## src/rtl/cpu_pkg.sv

```systemverilog
// ---------------------------------------------------------------------------
// cpu_pkg
// Shared processor-wide definitions for the front end.
//   XLEN         - architectural address/data width in bits
//   RESET_VECTOR - address the core fetches from after reset
//   addr_t       - XLEN-bit address type
// ---------------------------------------------------------------------------
package cpu_pkg;

    localparam int XLEN = 32;

    typedef logic [XLEN-1:0] addr_t;

    localparam addr_t RESET_VECTOR = 32'h0000_0000;

endpackage : cpu_pkg

```

## src/rtl/pc_next_mux.sv

```systemverilog
// ---------------------------------------------------------------------------
// pc_next_mux
// Combinational 2:1 selector between the sequential fetch address and a
// branch/jump target. It does not handle stalls; holding the PC belongs to
// the register stage.
// Ports:
//   branch           in  1      1 selects pc_branch_target
//   pc_branch_target in  WIDTH  resolved branch/jump target
//   pc_4             in  WIDTH  sequential address from the fetch adder
//   next_pc          out WIDTH  selected next program counter
// ---------------------------------------------------------------------------
module pc_next_mux
    import cpu_pkg::*;
#(
    parameter int WIDTH = XLEN
) (
    input  logic             branch,
    input  logic [WIDTH-1:0] pc_branch_target,
    input  logic [WIDTH-1:0] pc_4,
    output logic [WIDTH-1:0] next_pc
);

    always_comb begin
        next_pc = pc_4;
        if (branch) begin
            next_pc = pc_branch_target;
        end
    end

endmodule : pc_next_mux

```

## src/rtl/program_counter.sv

```systemverilog
// ---------------------------------------------------------------------------
// program_counter
// Holds the address of the instruction being fetched. On each rising edge it
// loads either the sequential address or the branch target, unless a stall
// is requested, in which case it holds. Values pass through untouched: no
// increment, masking or wrap happens here.
// Ports:
//   clk              in  1      system clock, rising edge active
//   rst              in  1      asynchronous, active-low reset
//   stall            in  1      1 holds the current pc
//   branch           in  1      1 selects pc_branch_target as next pc
//   pc_branch_target in  WIDTH  branch/jump target
//   pc_4             in  WIDTH  sequential next address, used verbatim
//   pc               out WIDTH  current program counter (register output)
//   pc_misaligned    out 1      1 when pc[1:0] is not zero
// ---------------------------------------------------------------------------
module program_counter
    import cpu_pkg::*;
#(
    parameter int               WIDTH    = XLEN,
    parameter logic [WIDTH-1:0] RESET_PC = WIDTH'(RESET_VECTOR)
) (
    input  logic             clk,
    input  logic             rst,
    input  logic             stall,
    input  logic             branch,
    input  logic [WIDTH-1:0] pc_branch_target,
    input  logic [WIDTH-1:0] pc_4,
    output logic [WIDTH-1:0] pc,
    output logic             pc_misaligned
);

    logic [WIDTH-1:0] next_pc;
    logic [WIDTH-1:0] pc_d;
    logic [WIDTH-1:0] pc_q;

    pc_next_mux #(
        .WIDTH(WIDTH)
    ) u_pc_next_mux (
        .branch          (branch),
        .pc_branch_target(pc_branch_target),
        .pc_4            (pc_4),
        .next_pc         (next_pc)
    );

    // A stall overrides a pending branch; the branch is not remembered, so
    // upstream must keep it asserted until the stall clears.
    always_comb begin
        pc_d = next_pc;
        if (stall) begin
            pc_d = pc_q;
        end
    end

    always_ff @(posedge clk or negedge rst) begin
        if (!rst) begin
            pc_q <= RESET_PC;
        end else begin
            pc_q <= pc_d;
        end
    end

    assign pc = pc_q;

    // Reported to exception logic only; it never gates the update.
    assign pc_misaligned = (pc_q[1:0] != 2'b00);

    // While reset is held the register must sit at the reset address.
    a_reset_value : assert property (@(posedge clk) !rst |-> (pc_q == RESET_PC));

    // A stalled cycle leaves the pc unchanged.
    a_hold_under_stall : assert property (
        @(posedge clk) disable iff (!rst) stall |=> (pc_q == $past(pc_q)));

    // An unstalled cycle makes the selected address visible after one edge.
    a_one_cycle_latency : assert property (
        @(posedge clk) disable iff (!rst) !stall |=> (pc_q == $past(next_pc)));

endmodule : program_counter

```

## config.mk

```make
export PLATFORM = asap7
export DESIGN_NAME = program_counter
export DESIGN_NICKNAME = d
export VERILOG_FILES = /design/src/rtl/cpu_pkg.sv /design/src/rtl/pc_next_mux.sv /design/src/rtl/program_counter.sv
export SDC_FILE = /design/constraint.sdc
export NUM_CORES = 1
export LEC_CHECK = 0
export BUFFER_PORTS_ARGS = -buffer_cell BUFx2_ASAP7_75t_R
export CORE_ASPECT_RATIO = 1.2
export CORE_MARGIN = 0.75
export CORE_UTILIZATION = 43
export CORNER = BC
export DETAILED_ROUTE_END_ITERATION = 10
export HOLD_SLACK_MARGIN = 8.0
export PLACE_DENSITY = 0.76
export SYNTH_ARGS = -nofsm -noshare
export SYNTH_HDL_FRONTEND = slang
export SYNTH_SLANG_ARGS = --single-unit
```

## constraint.sdc

```tcl
# times in ps, capacitances in fF
create_clock -name clk -period 80 [get_ports clk]
set_input_delay 4 -clock clk [delete_from_list [all_inputs] [get_ports clk]]
set_output_delay 4 -clock clk [all_outputs]
set_load 5 [all_outputs]
```

==> results of run 1 <==
-- timing repair --
item                                   4_1_cts  5_1_grt
setup endpoints to repair                   65       65
pin swaps                                   18        0
setup buffers                               26       13
gates resized for setup                     33        0
endpoints found under the hold margin       64        3
hold buffers                                99        1
-- worst min-delay path: cells and delay by family --
family                 cells  cell delay, ps
AOI/OAI and AO/OA          2              27
buffers and inverters      2              22
and+or+nand+nor            1              12
-- report_power, final --
part | switching [mW] | internal (mW)
Clock | 0.202 | 0.172
Combinational | 0.362 | 0.479
Sequential | 0.0428 | 0.584
-- synthesized netlist by cell type (all sizes together) --
cell type   n
NAND2      33
AND2       32
INV        33
DFFASRHQN  32
BUF        13
OA21       32
TIEHI       1
AO21       32
-- area by class of cell --
cell class,count,area [µm²]
sequential,32,12.1
multi-input combinational,129,11.8
fill,272,11.5
tap,62,1.81
timing repair buffer,244,19.4
clock buffer,8,0.685
tie,32,1.40
inverter,33,1.46
-- cell usage in the layout (no fill, tap or decap) --
cell / n
BUFx8: 1
DFFASRHQNx1: 32
BUFx2: 174
TIEHIx1: 32
BUFx3: 69
BUFx6f: 8
OA21x2: 32
NAND2x1: 33
AO21x1: 32
AND2x2: 32
INVx2: 1
INVx1: 32
-- logic make-up after synthesis --
| kind of cell | share of synthesized area, % |
|---|---|
| buffers and inverters | 10.8 |
| AOI/OAI and AO/OA | 22.6 |
| DFF | 45.2 |
| and+or+nand+nor | 21.2 |
| other | 0.163 |
-- through the flow --
| stage | TNS, ps | total power [mW] | area, µm² | hold slack, ps |
|---|---|---|---|---|
| 2_1_floorplan | -79.9 | 1.04 | 28.3 | -12.9 |
| 3_3_place_gp | -505 | 1.22 | 37.4 | 18.1 |
| 3_5_place_dp | -526 | 1.23 | 37.4 | 18.0 |
| 4_1_cts | -1562 | 1.82 | 48.1 | 8.26 |
| 5_1_grt | -1879 | 1.90 | 48.6 | 13.2 |
| 6_report | -1652 | 1.84 | 48.6 | 14.3 |
-- routing by layer --
layer  track usage (%)  vias to the layer above
M7                   0                        -
M6                   0                        0
M5                5.37                        0
M4                3.65                       55
M3                24.8                      167
M2                19.5                     1460
M1                   -                     1146
-- worst paths after layout --
| check | startpoint | endpoint | slack, ps | cells past startpoint |
|---|---|---|---|---|
| worst min register to register | pc[16] | pc[16] | 48 | 2 |
| worst max register to register | pc[0] | pc[0] | -25 | 3 |
| min in group asynchronous | rst | pc[20] | 24 | 5 |
| worst max-delay path | pc[0] | pc_misaligned | -46 | 2 |
| worst min-delay path | pc_branch_target[26] | pc[26] | 14 | 5 |
| max in group asynchronous | rst | pc[1] | 27 | 5 |
==> results.sh, run 1 <==
export IMPL_status="finished with violations"
export IMPL_violations="negative setup slack"
export IMPL_clock_sinks=32
export IMPL_clockRootBuffer="BUFx2"
export IMPL_drt_m2_wl_um=233
export IMPL_synth_top_area_cell="DFFASRHQNx1"
export IMPL_maxCapViolations=0
export IMPL_core_area_um2=60.1
export IMPL_cp_max_fo=3
export IMPL_utilization_pct=80.9
export IMPL_htree_num_levels=2
export IMPL_fin_ws_ps=-45.7
export IMPL_drt_wirelength_per_cell_um=1.39
export IMPL_p_leak_nw=26.8
export IMPL_post_route_period_util_pct=157
export IMPL_insertion_delay_ps=36
export IMPL_largest_reg_flops=32
export IMPL_area_growth_pct=81.2
export IMPL_placed_cells=401
export IMPL_numCtsBuffers=5
export IMPL_cts_tree="built"
export IMPL_drt_pass1_iterations=2
export IMPL_die_height_um=10.2
export IMPL_fin_skew_ps=0
export IMPL_path_clk_slew_ps=22
export IMPL_ant_nets=0
export IMPL_max_freq_mhz=7950
export IMPL_wl_m3_um=395
export IMPL_synth_cells=208
export IMPL_tightest_slew_ps=110
export IMPL_drt_iter0_markers=26
export IMPL_ys_seq_elements=32
export IMPL_slew_headroom_pct=65.5
export IMPL_synth_area_um2=26.8
export IMPL_track_usage_pct=11.0
export IMPL_hold_class="primary input to flop"
export IMPL_path_cells="NAND2x1, BUFx3"
export IMPL_setup_violations=65
export IMPL_pre_cts_ws_ps=-17.1
export IMPL_clk_path_buf_depth=2
export IMPL_irDropWorstVdd_mv=9.53
export IMPL_gp_congestion=0.565
export IMPL_grt_start_max_net_pins=33
export IMPL_routed_wl_um=750
export IMPL_dr_wl_m4_um=65
export IMPL_via_per_inst=5.24
export IMPL_drive_gt1_share_pct=66.3
export IMPL_layout_min_cycle_time_ps=126
export IMPL_yosysSeqAreaShare_pct=45.2
export IMPL_synth_cell_types=11
export IMPL_diodes=0
export IMPL_die_x_um=8.71
export IMPL_cp_top_family="flip-flops"
export IMPL_dpl_hpwl_um=463
export IMPL_crit_required_ps=76
export IMPL_max_stage_delay_ps=51
export IMPL_num_vias=2828
export IMPL_fin_cells=540
export IMPL_num_rows=31
export IMPL_grt_pass1_vias=2974
export IMPL_io_buffers=100
export IMPL_io_pins=101
export IMPL_grt_pass1_wl_mm=1.22
export IMPL_drc=0
export IMPL_crit_type="flop to primary output"
export IMPL_power_density_mw_per_mm2=37900
export IMPL_cp_slowest_cell="DFFASRHQNx1"
export IMPL_rsz0062_at_grt="yes"
export IMPL_crit_buf_inv=1
export IMPL_endpoint_kind="primary output"
export IMPL_yosysTopAreaCellShare_pct=45.2
export IMPL_initial_core_util_pct=44.6
export IMPL_finalNetCount=545
export IMPL_die_area_um2=88.4
export IMPL_start_kind="flop"
export IMPL_final_hold_viol_count=0
export IMPL_highest_layer="M5"
export IMPL_synth_area_leaders="DFFASRHQNx1, OA21x2, NAND2x1"
export IMPL_yosys_warnings=1
export IMPL_drv_slew=0
export IMPL_cp_data_arrival_time_ps=122
export IMPL_avgSynthCellArea_um2=0.129
export IMPL_overflow=0
(Power assumes the default switching activity.)
==> inputs of run 2 (changes only) <==
Settings changed: SETUP_SLACK_MARGIN set to 15.0.
==> run 2 against run 1 <==
Compared with the run above:
- the run still ends with negative setup slack unresolved
- sequential power about the same
- core utilization increased by 4.9 points
- fmax is 1.1% higher
- first-iteration DRC count increased by 73%
- setup slack better by 1.4 ps
- design area rose by 6.0%
- clock-buffer cell count did not move
- total power grew 5.3%
- sequential share of layout area shrank 1.4 points
- critical path type unchanged
- largest cell class unchanged
==> results.sh, run 2 (synthesized netlist as in run 1, its figures left out) <==
export IMPL_status="finished with violations"
export IMPL_violations="negative setup slack"
export IMPL_critPathLaunch="pc[0]"
export IMPL_drive_gt1_share_pct=70.7
export IMPL_fin_skew_ps=0
export IMPL_fin_ws_ps=-44.3
export IMPL_cts_tree="built"
export IMPL_die_x_um=8.71
export IMPL_maxCapViolations=0
export IMPL_htree_num_levels=2
export IMPL_endpoint_kind="primary output"
export IMPL_final_cell_mix="BUFx2, BUFx3"
export IMPL_irDropWorstVdd_mv=9.74
export IMPL_clk_path_buf_depth=2
export IMPL_p_leak_nw=29.4
export IMPL_drt_iter0_markers=45
export IMPL_via_per_inst=5.27
export IMPL_utilization_pct=85.7
export IMPL_drt_wirelength_per_cell_um=1.43
export IMPL_crit_type="flop to primary output"
export IMPL_io_pins=101
export IMPL_r2r_slack_ps=-36
export IMPL_clockRootBuffer="BUFx2"
export IMPL_r2r_start="pc[1]"
export IMPL_crit_required_ps=76
export IMPL_die_height_um=10.2
export IMPL_final_hold_viol_count=0
export IMPL_largest_reg_flops=32
export IMPL_wl_m3_um=455
export IMPL_track_usage_pct=11.4
export IMPL_min_to="pc[11]"
export IMPL_area_growth_pct=92.1
export IMPL_highest_layer="M5"
export IMPL_power_density_mw_per_mm2=37600
export IMPL_die_area_um2=88.4
export IMPL_cp_max_fo=3
export IMPL_drt_pass1_iterations=4
export IMPL_finalNetCount=565
export IMPL_io_buffers=100
export IMPL_layout_min_cycle_time_ps=124
export IMPL_core_area_um2=60.1
export IMPL_num_vias=2951
export IMPL_cp_data_arrival_time_ps=120
export IMPL_drc=0
export IMPL_hold_class="primary input to flop"
export IMPL_layout_commonest_cell="BUFx2"
export IMPL_path_clk_slew_ps=22
export IMPL_numCtsBuffers=5
export IMPL_hold_ws_ps=4.38
export IMPL_start_kind="flop"
export IMPL_post_route_period_util_pct=155
export IMPL_rsz0062_at_grt="yes"
export IMPL_grt_start_max_net_pins=33
export IMPL_clock_sinks=32
export IMPL_gp_congestion=0.550
export IMPL_diodes=0
export IMPL_overflow=0
export IMPL_fin_setup_tns_ps=-1903
export IMPL_max_freq_mhz=8040
export IMPL_grt_pass1_wl_mm=1.27
export IMPL_dr_wl_m4_um=66
export IMPL_routed_wl_um=801
export IMPL_tightest_slew_ps=110
export IMPL_num_rows=31
export IMPL_drv_slew=0
export IMPL_grt_pass1_vias=3120
export IMPL_rr_endpoint="pc[1]"
export IMPL_slew_headroom_pct=65.5
export IMPL_dpl_hpwl_um=442
export IMPL_total_power_mw=1.94
export IMPL_hold_path_depth=4
export IMPL_ant_nets=0
export IMPL_reg2reg_depth=4
export IMPL_initial_core_util_pct=44.6
export IMPL_insertion_delay_ps=37
export IMPL_hold_start="stall"
export IMPL_drt_m2_wl_um=230
export IMPL_setup_violations=65
-- run 2: worst max path at each step --
| stage | endpoint | slack (ps) | depth (start not counted) |
|---|---|---|---|
| after floorplan | pc[1] | -7 | 2 |
| after global placement | pc[31] | -16 | 5 |
| after detailed placement | pc[8] | -17 | 5 |
| after CTS | pc_misaligned | -44 | 2 |
| after global routing | pc[10] | -48 | 3 |
| final | pc_misaligned | -44 | 2 |
-- run 2: cell type report --
type / count / area (µm²)
clock buffer: 8 / 0.685
fill: 246 / 8.57
inverter: 33 / 1.63
multi-input combinational: 129 / 11.9
sequential: 32 / 12.1
tap: 62 / 1.81
tie: 32 / 1.40
timing repair buffer: 264 / 22.0
-- run 2: worst max-delay path, stage by stage, from the launching register on --
cell and delay (ps):
DFFASRHQNx1 51, NAND2x1 14, BUFx3 18
-- run 2: through the flow --
step / instances / worst slack [ps] / instance area, µm²
5_1_grt: 560 / -48.2 / 51.5
3_3_place_gp: 407 / -15.6 / 38.1
3_5_place_dp: 407 / -17.4 / 38.1
6_report: 560 / -44.3 / 51.5
4_1_cts: 546 / -43.8 / 50.0
2_1_floorplan: 239 / -6.53 / 28.4
-- run 2: report_power, final --
part           switching (mW)  internal [mW]  total, mW  leakage, nW
registers              0.0428          0.584      0.627         3.87
logic                   0.392          0.553      0.945         25.1
clock network           0.196          0.172      0.368        0.457
total                   0.631           1.31       1.94         29.4
-- run 2: routing by layer --
metal	vias to the layer above	track usage (%)
M7	-	0
M6	0	0
M5	0	4.13
M4	62	3.56
M3	188	28.4
M2	1515	18.6
M1	1186	-
-- run 2: repair_timing --
| item | in CTS | in global routing |
|---|---|---|
| setup buffers | 30 | 12 |
| resized for setup | 57 | 6 |
| endpoints found under the setup margin | 65 | 65 |
| pin swaps | 9 | 1 |
| hold endpoints to repair | 64 | 19 |
| hold buffers | 101 | 2 |
==> inputs of run 3 (changes only) <==
Settings changed: PLACE_DENSITY 0.76 to 0.79, SYNTH_HIERARCHICAL set to 1, SYNTH_MINIMUM_KEEP_SIZE set to 0.
==> run 3 against run 2 <==
Compared with the run above:
- the run still ends with negative setup slack unresolved
- clock-buffer cell count unchanged
- clock power increased by 1%
- die area increased by 1.6%
- first-iteration DRC count decreased by 58%
- design area decreased by 1.9%
- setup slack got worse by 4.6 ps
- core utilization decreased by 4.9 points
- synthesized cell count unchanged
- wire length decreased by 0.87%
- largest cell class unchanged
==> results.sh, run 3 <==
export IMPL_hold_path_depth=4
export IMPL_fin_cells=527
export IMPL_hold_ws_ps=10.6
export IMPL_fin_ws_ps=-48.9
export IMPL_path_clk_slew_ps=22
export IMPL_setup_violations=65
export IMPL_r2r_start="pc[0]"
export IMPL_synth_top_area_cell="DFFASRHQNx1"
export IMPL_multi_input_area_um2=12.6
export IMPL_placed_cells=410
export IMPL_routed_wl_um=794
export IMPL_num_fill_cells=279
export IMPL_postSynth_asyncResetShare_pct=100
export IMPL_drive_gt1_share_pct=85.1
export IMPL_cp_max_fo=2
export IMPL_irDropWorstVdd_mv=9.50
export IMPL_p_leak_nw=29.4
export IMPL_status="finished with violations"
export IMPL_drv_slew=0
export IMPL_synth_area_um2=27.4
export IMPL_drc=0
export IMPL_numCtsBuffers=5
export IMPL_endpoint_kind="primary output"
export IMPL_setup_worst_path_end="pc_misaligned"
export IMPL_violations="negative setup slack"
export IMPL_ant_nets=0
export IMPL_die_x_um=8.78
export IMPL_overflow=0
export IMPL_yosys_most_used_dff="DFFASRHQNx1"
export IMPL_post_route_period_util_pct=161
export IMPL_maxCapViolations=0
export IMPL_clock_sinks=32
export IMPL_rsz0062_at_grt="yes"
export IMPL_core_area_um2=62.5
export IMPL_track_usage_pct=11.4
export IMPL_dpl_hpwl_um=447
export IMPL_drt_wirelength_per_cell_um=1.51
export IMPL_finalNetCount=530
export IMPL_layout_commonest_cell="BUFx2"
export IMPL_clk_path_buf_depth=2
export IMPL_start_kind="flop"
export IMPL_critPathLaunch="pc[1]"
export IMPL_seqCellArea_um2=12.1
export IMPL_final_hold_viol_count=0
export IMPL_max_freq_mhz=7760
export IMPL_synth_most_common_cell="AND2x2"
export IMPL_fin_skew_ps=0
export IMPL_initial_core_util_pct=43.7
export IMPL_insertion_delay_ps=37
export IMPL_drt_pass1_iterations=4
export IMPL_synth_cell_types=12
export IMPL_drt_iter0_markers=19
export IMPL_rr_endpoint="pc[0]"
export IMPL_die_height_um=10.2
export IMPL_hold_start="stall"
export IMPL_cp_data_arrival_time_ps=125
export IMPL_grt_start_max_net_pins=33
export IMPL_grt_pass1_vias=2922
export IMPL_hold_class="primary input to flop"
export IMPL_clockRootBuffer="BUFx2"
export IMPL_synth_cells=208
export IMPL_num_vias=2770
export IMPL_diodes=0
export IMPL_crit_required_ps=76
export IMPL_r2r_slack_ps=-29
export IMPL_largest_reg_flops=32
export IMPL_grt_pass1_wl_mm=1.27
export IMPL_layout_min_cycle_time_ps=129
export IMPL_crit_type="flop to primary output"
export IMPL_power_density_mw_per_mm2=36900
export IMPL_utilization_pct=80.9
export IMPL_htree_num_levels=2
export IMPL_final_cell_mix="BUFx2, AO21x2, AND2x2"
export IMPL_synthTopCellsByCount="AND2x2, AO21x2, DFFASRHQNx1, INVx1, BUFx6f"
export IMPL_area_growth_pct=84.8
export IMPL_tightest_slew_ps=102
export IMPL_num_rows=32
export IMPL_avgSynthCellArea_um2=0.132
export IMPL_io_buffers=100
export IMPL_slew_headroom_pct=68.1
export IMPL_io_pins=101
export IMPL_via_per_inst=5.26
export IMPL_yosysTopAreaCellShare_pct=44.3
export IMPL_die_area_um2=89.9
export IMPL_synth_area_leaders="DFFASRHQNx1, AO21x2, AND2x2"
export IMPL_ys_seq_elements=32
export IMPL_reg2reg_depth=4
export IMPL_yosys_warnings=33
export IMPL_cts_tree="built"
export IMPL_gp_congestion=0.555
export IMPL_yosysSeqAreaShare_pct=44.3
==> run 3: changes by cell type in the layout (fill, tap and decap cells not counted), moves of 7 or more <==
| cell | change |
|---|---|
| AO21x1 | -28 |
| BUFx6f | +18 |
| AO21x2 | +60 |
| NAND2x1 | -29 |
| AND2x2 | +25 |
| OA21x2 | -32 |
| INVx2 | +20 |
| AND2x4 | +7 |
| INVx1 | -20 |
| BUFx3 | -51 |
==> run 3: report_power, final <==
group	switching, mW	internal [mW]	leakage (nW)
Clock	0.200	0.172	0.457
Sequential	0.0357	0.540	3.66
Combinational	0.374	0.544	25.3
Total	0.610	1.26	29.4
==> run 3: worst max-delay path, stage by stage, from the launching register on <==
cell and delay [ps]:
DFFASRHQNx1 46, BUFx3 17, NAND2x1 7, BUFx3 18
==> run 3: logic make-up (layout without fill, tap and decap cells) <==
kind of cell | after synthesis | in the layout | synth area share (%)
AOI/OAI and AO/OA | 64 | 64 | 23.7
buffers and inverters | 46 | 270 | 11.0
DFF | 32 | 32 | 44.3
other | 1 | 32 | 0.160
and+or+nand+nor | 65 | 65 | 20.8
==> run 3: worst min-delay path by stage <==
stage | to | slack (ps)
after floorplan | pc[0] | -13
after global placement | pc[25] | 19
after detailed placement | pc[25] | 19
after CTS | pc[31] | 9
after global routing | pc[31] | 10
final | pc[31] | 11
==> run 3: layer usage <==
layer | wire length (µm) | track usage, % | up-vias | share of wire [%]
M7 | 0 | 0 | - | 0
M2 | 237 | 19.7 | 1398 | 30
M1 | - | - | 1116 | -
M6 | 0 | 0 | 0 | 0
M3 | 446 | 27.5 | 187 | 56
M5 | 46 | 4.24 | 2 | 5.8
M4 | 63 | 3.22 | 67 | 7.9
==> run 3: timing repair <==
item | CTS | global route
hold endpoints to repair | 64 | 0
setup buffers | 4 | 5
hold buffers | 100 | 0
setup endpoints to repair | 65 | 65
resized for setup | 97 | 7
==> run 3: final cells by class <==
cell class	instances	share of cell area, %
repair buffers	228	39.4
multi-input cells	129	24.9
flip-flops and latches	32	24.0
inverters	34	3.95
well taps	64	3.69
tie cells	32	2.77
clock buffers	8	1.36
==> run 3: metrics by stage <==
stage | power, mW | TNS [ps] | setup WS, ps | instance area (µm²)
floorplan | 1.02 | -484 | -21.5 | 29.2
global placement | 1.24 | -483 | -16.4 | 39.0
detailed placement | 1.24 | -513 | -17.3 | 39.0
CTS | 1.83 | -1490 | -47.8 | 49.7
global route | 1.92 | -1776 | -53.8 | 50.5
finish | 1.87 | -1567 | -48.9 | 50.5
